==> src/rtl/ex_stage.sv <==
// ex_stage: execute stage -- ALU, jump redirect, single-outstanding memory access, writeback and forwarding
module ex_stage (
  input  logic        clk,
  input  logic        rst_n,
  input  logic        in_valid,
  output logic        in_ready,
  input  logic [3:0]  rtlop_i,
  input  logic [1:0]  rtltype_i,
  input  logic [31:0] pc_i,
  input  logic [31:0] src1_i,
  input  logic [31:0] src2_i,
  input  logic [4:0]  gprs_waddr_i,
  output logic [4:0]  ex_gprs_waddr,
  output logic [31:0] ex_gprs_wdata,
  output logic        mem_req,
  output logic        mem_we,
  output logic [31:0] mem_addr,
  output logic [31:0] mem_wdata,
  input  logic        mem_ack,
  input  logic [31:0] mem_rdata,
  output logic        jump_o,
  output logic [31:0] jump_target_o,
  output logic        wb_valid,
  output logic [4:0]  wb_waddr,
  output logic [31:0] wb_wdata,
  output logic        error_o
);
  typedef enum logic {IDLE, MEM} state_t;
  state_t r_state, w_next;
  logic        r_we;
  logic [4:0]  r_rd;
  logic [31:0] w_alu, w_result;
  logic        w_legal, w_take, w_arith, w_rmem, w_wmem, w_jump, w_wr, w_fwd, w_ack, w_mem_wb;
  assign in_ready = r_state == IDLE;
  // an instruction arriving while jump_o is high is on the wrong path: accepted but dropped
  assign w_take   = in_valid & in_ready & ~jump_o;
  assign w_arith  = rtltype_i == 2'd0;
  assign w_rmem   = rtltype_i == 2'd1;
  assign w_wmem   = rtltype_i == 2'd2;
  assign w_jump   = rtltype_i == 2'd3;
  assign w_ack    = (r_state == MEM) & mem_ack;
  assign w_mem_wb = w_ack & ~r_we & (r_rd != 5'd0);
  assign mem_req  = r_state == MEM;
  assign mem_we   = mem_req & r_we;
  always_comb begin
    w_alu   = '0;
    w_legal = 1'b1;
    case (rtlop_i)
      4'd0:    w_alu = src1_i + src2_i;
      4'd1:    w_alu = src1_i << src2_i[4:0];
      4'd2:    w_alu = {31'd0, $signed(src1_i) < $signed(src2_i)};
      4'd3:    w_alu = {31'd0, src1_i < src2_i};
      4'd4:    w_alu = src1_i ^ src2_i;
      4'd5:    w_alu = src1_i >> src2_i[4:0];
      4'd6:    w_alu = src1_i | src2_i;
      4'd7:    w_alu = src1_i & src2_i;
      4'd13:   w_alu = 32'($signed(src1_i) >>> src2_i[4:0]);
      default: w_legal = 1'b0;
    endcase
  end
  assign w_result = w_jump ? pc_i + 32'd4 : w_alu;
  assign w_fwd    = w_take & (w_arith | w_jump) & (gprs_waddr_i != 5'd0);
  assign w_wr     = w_fwd & (w_jump | w_legal);
  assign ex_gprs_waddr = w_fwd ? gprs_waddr_i : wb_valid ? wb_waddr : 5'd0;
  assign ex_gprs_wdata = w_fwd ? w_result : wb_valid ? wb_wdata : 32'd0;
  always_comb begin
    w_next = r_state;
    if (r_state == IDLE && w_take && (w_rmem || w_wmem)) w_next = MEM;
    if (w_ack) w_next = IDLE;
  end
  always_ff @(posedge clk or negedge rst_n) begin
    if (!rst_n) r_state <= IDLE;
    else        r_state <= w_next;
  end
  always_ff @(posedge clk or negedge rst_n) begin
    if (!rst_n) begin
      wb_valid      <= 1'b0;
      wb_waddr      <= '0;
      wb_wdata      <= '0;
      jump_o        <= 1'b0;
      jump_target_o <= '0;
      error_o       <= 1'b0;
      mem_addr      <= '0;
      mem_wdata     <= '0;
      r_we          <= 1'b0;
      r_rd          <= '0;
    end else begin
      wb_valid <= w_wr | w_mem_wb;
      jump_o   <= w_take & w_jump;
      error_o  <= w_take & w_arith & ~w_legal;
      if (w_wr) begin
        wb_waddr <= gprs_waddr_i;
        wb_wdata <= w_result;
      end else if (w_mem_wb) begin
        wb_waddr <= r_rd;
        wb_wdata <= mem_rdata;
      end
      if (w_take & w_jump) jump_target_o <= (src1_i + src2_i) & ~32'd1;
      if (w_take & (w_rmem | w_wmem)) begin
        mem_addr  <= w_rmem ? src1_i + src2_i : src1_i;
        mem_wdata <= w_rmem ? 32'd0 : src2_i;
        r_we      <= w_wmem;
        r_rd      <= gprs_waddr_i;
      end
    end
  end
endmodule

==> config.mk <==
export PLATFORM = ihp-sg13g2
export DESIGN_NAME = ex_stage
export DESIGN_NICKNAME = d
export VERILOG_FILES = /design/src/rtl/ex_stage.sv
export SDC_FILE = /design/constraint.sdc
export NUM_CORES = 1
export LEC_CHECK = 0
export ABC_AREA = 1
export BUFFER_PORTS_ARGS = -buffer_cell sg13g2_buf_2
export CELL_PAD_IN_SITES_DETAIL_PLACEMENT = 1
export CELL_PAD_IN_SITES_GLOBAL_PLACEMENT = 1
export CORE_AREA = 18 18 283 286
export CTS_CLUSTER_DIAMETER = 80
export DETAILED_ROUTE_END_ITERATION = 10
export DIE_AREA = 0 0 301 304
export GPL_TIMING_DRIVEN = 0
export PLACE_DENSITY_LB_ADDON = 0.1
export SETUP_SLACK_MARGIN = 0.3
export SYNTH_ARGS = -nofsm -noshare
export SYNTH_HDL_FRONTEND = slang
export SYNTH_SLANG_ARGS = --single-unit
==> constraint.sdc <==
create_clock -name clk -period 3.2 [get_ports clk]
set_input_delay 0.32 -clock clk [delete_from_list [all_inputs] [get_ports clk]]
set_output_delay 0.32 -clock clk [all_outputs]
set_load 0.03 [all_outputs]
After elaboration in Yosys (flattened, before gate mapping)
Index checks and enable logic that the tools add are counted.
{"block": "totals", "register_bits": 142, "output_inout_bits": 176, "input_bits": 143, "elab_cells": 78}
{"block": "op_classes", "order_cmp": 2, "n_mux": 15, "n_eq_ne": 11, "shifts": 3, "n_reduce_logical": 10, "n_bitwise": 24, "n_addsub": 2}
{"op": "$pmux 32 s9", "count": 1}
{"op": "$mux 32", "count": 7}
{"op": "$lt 32x32->1", "count": 2}
{"op": "$add 32x3->32 const B", "count": 1}
{"op": "$add 32x32->32", "count": 1}
{"op": "$and 32x32->32", "count": 1}
{"op": "$or 32x32->32", "count": 1}
{"op": "$shl 32x5->32", "count": 1}
{"op": "$shr 32x5->32", "count": 1}
{"op": "$sshr 32x5->32", "count": 1}
{"op": "$xor 32x32->32", "count": 1}
{"op": "$mux 5", "count": 4}
{"op": "$eq 4x3->1 const B", "count": 4}
{"op": "$and 1x1->1", "count": 13}
{"op": "$reduce_bool 5->1", "count": 2}
{"op": "$reduce_or 9->1", "count": 1}
{"op": "$eq 4x2->1 const B", "count": 2}
{"op": "$eq 2x2->1 const B", "count": 2}
{"op": "$eq 4x1->1 const B", "count": 1}
{"op": "$eq 4x4->1 const B", "count": 1}
{"op": "$logic_not 4->1", "count": 1}
{"op": "$not 1->1", "count": 4}
{"op": "$or 1x1->1", "count": 4}
{"op": "$reduce_bool 2->1", "count": 2}
{"op": "5 further kinds", "count": 8}

Logic depth before layout (Yosys ltp)
Gate-level depths: netlist of run 1.
{"block": "depth", "word_depth": 7, "depth_mapped": 32, "ltp_nobuf": 31}

Worst setup path after synthesis of run 1
Ideal clock, no wire load.
{"block": "synth_timing", "path_type": "input port to output port", "startpoint": "input port pc_i[3]", "endpoint": "output port ex_gprs_wdata[31]", "arrival_time_ps": 2837, "stages": 27, "setup_slack_ps": 43, "required_time_ps": 2880, "n_path_buf": 2, "cell_sequence": "nand2_2 inv_4 nand2_2 nor2_2 nand2_2 nor2_2 nand3_1 nor2_2 nand3_1 nor2_2 nand2_2 nor2_2 nand4_1 nand2b_2 nor2_2 nand3_1 nor2_2 nand2_2 nor2b_2 buf_8 and3_2 buf_8 nand4_1 or2_1 a21oi_2 nand2_2 o21ai_1"}
{"block": "synth_via", "elab_chain_cells": 3}
{"element": "start, declared", "line": "9", "source": "input logic [31:0] pc_i,"}
{"element": "$add 32x3->32", "line": "61", "source": "assign w_result = w_jump ? pc_i + 32'd4 : w_alu;"}
{"element": "$mux 32", "line": "61"}
{"element": "$mux 32", "line": "65", "source": "assign ex_gprs_wdata = w_fwd ? w_result : wb_valid ? wb_wdata : 32'd0;"}
{"element": "end, declared", "line": "14", "source": "output logic [31:0] ex_gprs_wdata,"}
Every way passes these cells.

Worst setup path in the final report of run 1
{"block": "layout_timing", "startpoint": "input port pc_i[3]", "endpoint": "register wb_wdata[11]"}
{"block": "layout_via", "elab_chain_cells": 3}
{"element": "$add 32x3->32", "line": "61"}
{"element": "$mux 32", "line": "61"}
{"element": "$mux 32", "line": "91", "source": "if (w_wr) begin"}
{"element": "end signal, assigned", "line": "93", "source": "wb_wdata <= w_result;"}
{"element": "end signal, assigned", "line": "96", "source": "wb_wdata <= mem_rdata;"}
{"element": "end, declared", "line": "25", "source": "output logic [31:0] wb_wdata,"}
Every way passes these cells.
A chain may end at the register's enable or synchronous reset.

==> results of run 1 <==
==> how the worst min path moves through the flow <==
stage                     from       endpoint  depth (start not counted)
2_1_floorplan             r_we           r_we                          2
3_3_place_gp     mem_wdata[15]  mem_wdata[15]                          2
3_5_place_dp     mem_wdata[15]  mem_wdata[15]                          2
4_1_cts        gprs_waddr_i[4]    wb_waddr[4]                          3
5_1_grt             src2_i[14]  mem_wdata[14]                          3
6_report             src1_i[1]    mem_addr[1]                          3
==> layout by cell type (no fill, tap or decap), types with 2 or more instances in the layout <==
master	n
nor4_2	3
inv_8	2
a221oi_1	14
inv_1	301
nor4_1	8
buf_1	434
buf_16	22
inv_2	11
nor2b_1	18
nor3_1	30
a21oi_2	33
and2_1	9
nand2b_1	48
a22oi_1	75
and3_1	5
xor2_1	4
nor2_1	263
nand4_1	14
inv_4	2
nand3b_1	8
nor2b_2	5
nor3_2	2
nand3_1	81
mux2_1	34
xnor2_1	44
nand2_2	46
dfrbpq_1	141
buf_4	33
o21ai_1	302
nand2_1	298
a21o_1	16
nor2_2	14
buf_2	361
buf_8	110
a21oi_1	207
==> state kept, by name (all words and copies together), names as in the netlist <==
name / flops
r_we: 1
error_o: 1
wb_waddr: 5
wb_wdata: 32
mem_addr: 32
mem_req: 1
r_rd: 5
jump_target_o: 31
mem_wdata: 32
jump_o: 1
wb_valid: 1
==> per-stage QoR <==
| step | std cells | total power, mW | instance area (um^2) |
|---|---|---|---|
| floorplan | 2201 | 5.79 | 24200 |
| global placement | 2471 | 7.21 | 26700 |
| detailed placement | 2605 | 7.34 | 27700 |
| CTS | 2918 | 9.66 | 31700 |
| global route | 3007 | 10.4 | 33900 |
| finish | 3007 | 9.90 | 33900 |
==> metal layers <==
metal,global-route usage,up-vias
Metal4,0.0210,75
Metal3,0.251,1291
Metal2,0.379,9627
Metal1,-,8919
Metal5,0.000604,-
==> critical path, delay by kind of cell <==
family	cells	cell delay, ns
simple gates	7	0.61
xor+xnor	1	0.10
compound gates	3	0.27
buf+inv	41	2.97
==> logic make-up (layout without fill, tap and decap cells) <==
kind of cell / after synthesis / in the layout
AND/OR/NAND/NOR: 856 / 856
AO/OA/AOI/OAI: 648 / 648
buffers and inverters: 471 / 1277
flip-flops: 142 / 142
XOR/XNOR: 48 / 48
multiplexers: 35 / 35
other: 1 / 1
==> repair_timing <==
action                     4_1_cts  5_1_grt
setup buffers                  250       89
cloned                           0        0
setup endpoints to repair       43       46
pin swaps                       60       75
resized for setup              137      272
==> where the power goes <==
group / internal (mW) / total (mW) / switching, mW
sequential: 3.51 / 3.82 / 0.308
combinational: 1.28 / 3.85 / 2.57
clock: 1.50 / 2.23 / 0.724
total: 6.30 / 9.90 / 3.60
==> area by class of cell <==
class                           instances  area, um^2
Multi-Input combinational cell       1587       14700
Clock inverter                         14        76.2
Timing Repair Buffer                  743        7390
Clock buffer                           49        1500
Buffer                                169        1620
Inverter                              302        1700
Sequential cell                       142        6960
Tie cell                                1        7.26
Fill cell                            5441       36000
==> impl_results.md, run 1 <==
- Yosys top cell area share: 0.287
- Critical path fanouts, max: 3
- YS warnings: 1
- Chip Height: 304 um
- RSZ-0062 raised after global routing: yes
- Max-slew violations: 0
- Vias: 19900
- Mux contribution to synthesized area: 0.0262
- Clk Latency, worst-skew pair: 0.42 ns
- Slew headroom: 0.800
- Sequential area share after synthesis: 0.287
- Maximum Capacitance Violations: 0
- Critical Path RT: 3.44 ns
- Worst R2R Start: mem_req
- Synth Register Bits: 142
- Status: finished, violations left
- Min-Delay Path Class: in2reg
- Final HPWL DP: 92.2 mm
- Num CTS Buffers: 49
- Layout Nets: 3138
- Compound-Gate Fraction of Synth Area: 0.254
- Leak pwr: 2140 nW
- Slowest-stage cell, CP: nand3_1
- Row cnt: 70
- Vias per cell: 6.62
- Worst setup EP type: register
- Inserted Diodes: 0
- Initial detailed-routing violation count: 1977
- Final min period: 4.06 ns
- Reg2reg setup slack: 0.50 ns
- DRC errors left: 0
- Routed Antenna Nets: 0
- GPL Wtd Cong: 0.610
- Initial Util: 0.346
- Synth unique cells: 36
- Worst setup path start: pc_i[3]
- Worst Path Arrival: 4.30 ns
- Final core occ: 0.485
- Hold WS: 0.129 ns
- Clock sink count: 142
- Max Clk Rate: 246 MHz
- Max-fanout violation count: 1
- CP Class: in2reg
- Core area: 70000 um^2
- Worst-path clk slew: 0.03 ns
- Antenna violations before repair: 0
- Die area: 91500 um^2
- TAP cells: 0
- PnR worst setup slack: -0.864 ns
- Max VDD drop: 8530 uV
- Placement-stage worst setup slack: -0.613 ns
- Worst R2R End: wb_wdata[17]
- # hold bufs at CTS: 0
- Largest net degree at the start of global routing: 17
- Critical Path Source Type: input pin
- Final hold viol count: 0
- Max Used Layer: Metal5
- Most frequent cell after synthesis: nand2_1
- Die width: 301 um
- Most frequent cells after synthesis: nand2_1, o21ai_1, inv_1
- Post-Synthesis Cells: 2201
- Metal3 wire len: 50.8 mm
- Sum Neg Setup Slack: -11.21 ns
- CTS tree: done
- Final Setup Violations: 25
- Clock root cell: buf_8
- 1st-pass router iterations: 4
- XOR/XNOR share of the synthesized area: 0.0287
- Total wire length: 121 mm
- Vias in the first global route: 19000
- Global Route Usage Sum: 0.160
- First-pass GRT wire length: 159 mm
- FF-to-FF path depth: 25
- Routed Metal4 length: 13.5 mm
- Synth top area cells: dfrbpq_1, o21ai_1, nand2_1
- Synth Cell Area: 24200 um^2
- Largest family of logic cells by synthesized area: simple AND/OR/NAND/NOR gates
- Cell taking the most area after synthesis: dfrbpq_1
- Crit share post-route: 1.27
- Syn avg cell area: 11.0 um^2
- CTS Buffer Depth: 3
- Simple-gate portion of the synthesized area: 0.280
- GR Overflow Total: 0
- PortBufs: 270
- Top Ports: 319
- Htree depth: 5
- Clock Skews: 0.0480 ns
- Power per cell area: 292 nW/um^2
- CP max stage delay: 0.13 ns
- Layout area overhead: 40.0%
- Syn Nets: 2344
- Most used cell, CP: buf_8
- Metal2 Wirelength: 56.3 mm
- Main synth FF type: dfrbpq_1
- Critical Path End: wb_wdata[11]
- Worst-Margin Slew: 0.502 ns
- Routed length per placed instance: 40.4 um
- Share of cells above drive strength 1: 0.216
- Failing checks: max-fanout violations, negative setup slack
No activity file was read; power rests on OpenSTA's default activity.
==> run 2: changes to the inputs <==
--- a/config.mk
+++ b/config.mk
@@ -15,7 +15,6 @@
 export DIE_AREA = 0 0 301 304
 export GPL_TIMING_DRIVEN = 0
 export PLACE_DENSITY_LB_ADDON = 0.1
-export SETUP_SLACK_MARGIN = 0.3
 export SYNTH_ARGS = -nofsm -noshare
 export SYNTH_HDL_FRONTEND = slang
 export SYNTH_SLANG_ARGS = --single-unit
==> run 2 against run 1 <==
  * The flow finishes with violations (max-fanout violations)
  * Maximum frequency up 29%
  * Core utilization decreased by 5.1 points
  * Cell area decreased by 10%
  * Setup slack improved by 0.90 ns
  * Register-to-register slack improved by 0.41 ns
  * Non-clock buffer count shrank 237
  * First-iteration DRC count fell by 26%
  * Critical path depth decreased by 32
  * Die area stayed put
  * Sequential power hardly changed
  * Critical path type is now in2out
  * Critical endpoint is now ex_gprs_wdata[12]
  * Largest cell class unchanged
==> impl_results.md, run 2 (synthesis gave the netlist of run 1 again) <==
- Worst Path Arrival: 2.84 ns
- Vias: 18100
- Htree depth: 5
- Core area: 70000 um^2
- Placed cells: 2605
- Min-Delay Path Class: in2reg
- Maximum Capacitance Violations: 0
- Worst-path clk slew: 0.02 ns
- Clock sink count: 142
- Max VDD drop: 12800 uV
- Area of the multi-input gates: 14500 um^2
- Num CTS Buffers: 49
- Top Ports: 319
- Non-filler cells, final: 2770
- Fill cells: 5512
- Power per cell area: 316 nW/um^2
- Most common cell after layout, fill and taps aside: buf_1
- Die area: 91500 um^2
- Worst-Margin Slew: 0.476 ns
- 1st-pass router iterations: 5
- Clock root cell: buf_8
- Final hold viol count: 0
- CP Class: in2out
- Critical Path RT: 2.88 ns
- GPL Wtd Cong: 0.597
- Global Route Usage Sum: 0.154
- Crit share post-route: 0.987
- Largest net degree at the start of global routing: 17
- Worst setup EP type: output port
- Failing checks: max-fanout violations
- Total wire length: 110 mm
- TAP cells: 0
- Slew headroom: 0.810
- PortBufs: 270
- PnR worst setup slack: 0.0401 ns
- Share of cells above drive strength 1: 0.162
- Vias per cell: 6.53
- CTS tree: done
- GR Overflow Total: 0
- CTS Buffer Depth: 3
- Final Setup Violations: 0
- Placement-stage worst setup slack: -0.553 ns
- Antenna violations before repair: 0
- Max Clk Rate: 316 MHz
- Biggest regs: mem_addr: 32 flops, mem_wdata: 32 flops, wb_wdata: 32 flops
- Clock Skews: 0.0339 ns
- Initial detailed-routing violation count: 1460
- Final HPWL DP: 92.3 mm
- Routed Antenna Nets: 0
- Vias in the first global route: 18300
- Placed cell area: 27700 um^2
- Die width: 301 um
- RSZ-0062 raised after global routing: yes
- Layout Nets: 2901
- Hold WS: 0.136 ns
- DRC errors left: 0
- First-pass GRT wire length: 154 mm
- Layout area overhead: 25.4%
- Critical path fanouts, max: 8
- Clk Latency, worst-skew pair: 0.40 ns
- Most frequent cells in the layout: buf_1, nand2_1, buf_2, inv_1, o21ai_1
- Status: finished, violations left
- Max-fanout violation count: 1
- Chip Height: 304 um
- Max-slew violations: 0
- Row cnt: 70
- Routed length per placed instance: 39.7 um
- Critical Path Source Type: input pin
- Leak pwr: 2330 nW
- Final min period: 3.16 ns
- Design Area, Final: 30400 um^2
- # hold bufs at CTS: 0
- Initial Util: 0.346
- Inserted Diodes: 0
- Register area: 6960 um^2
## run 2: cell types whose count changed in the layout (fill, tap and decap cells not counted), moves of 22 or more
cell,previous run,this run
buf_4,33,11
a21oi_2,33,5
buf_2,361,307
a21oi_1,207,235
buf_1,434,347
buf_8,110,41
## run 2: per-stage QoR
step	power [mW]	utilization	setup TNS, ns
after CTS	9.58	0.429	-0.0279
after floorplan	5.79	-	0
final	9.60	0.435	0
after global placement	7.21	0.381	-3.34
after detailed placement	7.34	0.395	-12.36
after global routing	10.1	0.435	-0.288
## run 2: final timing paths
path,start,end,slack (ns),cells after the start
min in group asynchronous,rst_n,mem_wdata[14],0.65,3
max,src2_i[0],ex_gprs_wdata[12],0.04,20
min,gprs_waddr_i[4],r_rd[4],0.14,3
min reg2reg,mem_wdata[17],mem_wdata[17],0.29,2
max reg2reg,r_rd[3],wb_wdata[20],0.91,11
max in group asynchronous,rst_n,wb_wdata[1],1.88,5
## run 2: report_power, final
part | switching, mW | internal [mW] | total (mW)
clock network | 0.709 | 1.50 | 2.21
logic | 2.44 | 1.14 | 3.58
registers | 0.297 | 3.51 | 3.81
total | 3.45 | 6.15 | 9.60
## run 2: area by class of cell
type                    instances  area share
multi-input cells            1587       0.476
flip-flops and latches        142       0.229
repair buffers                509       0.143
inverters                     302      0.0549
clock buffers                  49      0.0495
plain buffers                 166      0.0445
clock inverters                14     0.00251
tie cells                       1    0.000239
## run 2: critical path, cell delays in order
cell     delay [ns]
buf_4          0.10
inv_2          0.06
buf_2          0.15
buf_2          0.15
buf_4          0.12
buf_1          0.10
buf_4          0.12
buf_2          0.12
buf_4          0.12
a21oi_1        0.12
nand2_1        0.09
nand3_1        0.06
nand2_2        0.10
a22oi_1        0.17
a21o_1         0.16
nand4_1        0.26
o21ai_1        0.18
buf_2          0.14
o21ai_1        0.06
buf_2          0.12
## run 2: what timing repair did
action,4_1_cts,5_1_grt
setup endpoints to repair,32,34
gates resized for setup,34,85
gates cloned,0,0
setup buffers,98,35
pin swaps,28,42
## run 2: metal layers
metal / global-route usage / up-vias / wire length (um)
Metal5: 0.000227 / - / 323
Metal4: 0.0155 / 26 / 8010
Metal2: 0.362 / 8895 / 52600
Metal3: 0.248 / 733 / 49000
Metal1: - / 8432 / -
==> run 3: changes to the inputs <==
--- a/config.mk
+++ b/config.mk
@@ -14,7 +14,10 @@
 export DETAILED_ROUTE_END_ITERATION = 10
 export DIE_AREA = 0 0 301 304
 export GPL_TIMING_DRIVEN = 0
+export MAX_ROUTING_LAYER = Metal4
 export PLACE_DENSITY_LB_ADDON = 0.1
+export SETUP_SLACK_MARGIN = 0.05
 export SYNTH_ARGS = -nofsm -noshare
 export SYNTH_HDL_FRONTEND = slang
 export SYNTH_SLANG_ARGS = --single-unit
+export TNS_END_PERCENT = 10
==> run 3 against run 2 <==
  * The run ends with max-fanout violations, negative setup slack unresolved
  * Total power up 0.25%
  * Flip-flop and latch count is the same
  * Non-clock buffer count is 25 higher
  * Setup slack lost 0.35 ns
  * Largest power group unchanged
  * Cell count is 0.90% higher
  * First-iteration DRC count grew 3.2%
  * Largest cell class unchanged
  * Via count up 1.8%
  * Die area stayed put
==> impl_results.md, run 3 (synthesis gave the netlist of run 1 again) <==
- Routed Antenna Nets: 0
- TAP cells: 0
- Die area: 91500 um^2
- Min-Delay Path Class: in2reg
- Final HPWL DP: 92.3 mm
- Worst-path clk slew: 0.03 ns
- Status: finished, violations left
- Critical path fanouts, max: 4
- Inserted Diodes: 0
- Delay-heaviest family, CP: simple AND/OR/NAND/NOR gates
- Initial Util: 0.346
- Routed length per placed instance: 40.2 um
- Clock sink count: 142
- Max-slew violations: 0
- DRC errors left: 0
- Most common cell after layout, fill and taps aside: buf_1
- Worst-Margin Slew: 0.503 ns
- Biggest regs: mem_addr: 32 flops, mem_wdata: 32 flops, wb_wdata: 32 flops
- Fill cells: 5539
- Maximum Capacitance Violations: 0
- Global Route Usage Sum: 0.219
- PortBufs: 270
- Clock root cell: buf_8
- Chip Height: 304 um
- Final min period: 3.51 ns
- CTS Buffer Depth: 3
- Crit share post-route: 1.10
- Slowest-stage cell, CP: nand3_1
- Worst setup EP type: output port
- Num CTS Buffers: 49
- Power per cell area: 315 nW/um^2
- Max Clk Rate: 285 MHz
- Share of cells above drive strength 1: 0.158
- Leak pwr: 2310 nW
- Placement-stage worst setup slack: -0.606 ns
- Die width: 301 um
- Clk Latency, worst-skew pair: 0.40 ns
- Initial detailed-routing violation count: 1507
- PnR worst setup slack: -0.314 ns
- Critical Path Source Type: input pin
- Row cnt: 70
- GPL Wtd Cong: 0.774
- GR Overflow Total: 0
- CP bufs+invs: 7
- Htree depth: 5
- Vias in the first global route: 18900
- Most frequent cells in the layout: buf_1, nand2_1, inv_1, buf_2, o21ai_1
- Slew headroom: 0.799
- Layout area overhead: 26.3%
- Total wire length: 112 mm
- CTS tree: done
- Final core occ: 0.437
- Max VDD drop: 11800 uV
- Failing checks: max-fanout violations, negative setup slack
- Worst Path Arrival: 3.19 ns
- Final hold viol count: 0
- Routed Metal4 length: 10.0 mm
- RSZ-0062 raised after global routing: yes
- First-pass GRT wire length: 160 mm
- 1st-pass router iterations: 5
- Core area: 70000 um^2
- Final Setup Violations: 14
- Layout Nets: 2926
- Critical Path RT: 2.88 ns
- CP max stage delay: 0.17 ns
- Largest net degree at the start of global routing: 17
- Metal3 wire len: 50.0 mm
- Vias per cell: 6.59
- Most used cell, CP: nor2_2
- Metal2 Wirelength: 52.5 mm
- Max-fanout violation count: 1
- # hold bufs at CTS: 0
- Vias: 18400
- Antenna violations before repair: 0
- Top Ports: 319
- Clock Skews: 0.0221 ns
- CP Class: in2out
[run 3: cell count changes in the layout (fill, tap and decap cells not counted), moves of 4 or more]
cell	delta
a21oi_1	-9
inv_2	-4
a21oi_2	+9
buf_1	+15
nand2_2	-17
buf_4	+8
nand2_1	+17
inv_1	+5
[run 3: worst paths after layout]
| check | startpoint | slack, ns | cells after the start | endpoint |
|---|---|---|---|---|
| max in group asynchronous | rst_n | 1.74 | 6 | wb_wdata[8] |
| min in group asynchronous | rst_n | 0.61 | 3 | mem_wdata[3] |
| hold / removal | gprs_waddr_i[4] | 0.14 | 3 | r_rd[4] |
| hold reg to reg | mem_wdata[0] | 0.29 | 2 | mem_wdata[0] |
| setup reg to reg | mem_req | 0.95 | 15 | wb_wdata[18] |
| setup / recovery | pc_i[3] | -0.31 | 31 | ex_gprs_wdata[31] |
[run 3: metal layers]
layer	vias up	share of wire	GRT usage
Metal1	8489	-	-
Metal2	8934	0.47	0.377
Metal3	985	0.44	0.255
Metal4	0	0.089	0.0167
Metal5	-	0	-
[run 3: worst reg2reg max path: stages, from the launching register on]
cell,delay [ns]
dfrbpq_1,0.20
inv_1,0.07
nand3b_1,0.06
buf_1,0.12
nor2_2,0.10
inv_1,0.06
a21o_1,0.08
buf_4,0.11
nor2_1,0.04
buf_2,0.13
nor2_1,0.21
buf_1,0.20
buf_1,0.23
buf_1,0.15
buf_1,0.22
a22oi_1,0.13
[run 3: where the power goes]
part	internal [mW]	switching [mW]
sequential	3.51	0.300
combinational	1.14	2.46
clock	1.50	0.715
[run 3: layout make-up]
class / count / area [um^2] / area share
clock inverter: 14 / 76.2 / 0.00249
inverter: 302 / 1660 / 0.0541
sequential: 142 / 6960 / 0.227
multi-input combinational: 1587 / 14400 / 0.472
clock buffer: 49 / 1500 / 0.0491
timing repair buffer: 532 / 4600 / 0.150
tie: 1 / 7.26 / 0.000237
buffer: 168 / 1360 / 0.0446
[run 3: metrics by stage]
step	TNS [ns]	hold slack [ns]	cell area [um^2]	instances	power [mW]
4_1_cts	-0.690	0.0907	30700	2838	9.59
2_1_floorplan	0	0.289	24200	2201	5.79
3_5_place_dp	-12.71	0.284	27700	2605	7.34
3_3_place_gp	-3.52	0.281	26700	2471	7.21
6_report	-2.42	0.144	30600	2795	9.63
5_1_grt	-6.22	0.0911	30600	2795	10.1
[run 3: timing repair]
item                       4_1_cts  5_1_grt
pin swaps                       37       33
setup buffers                  171       20
setup endpoints to repair       32       43
resized for setup               58       57
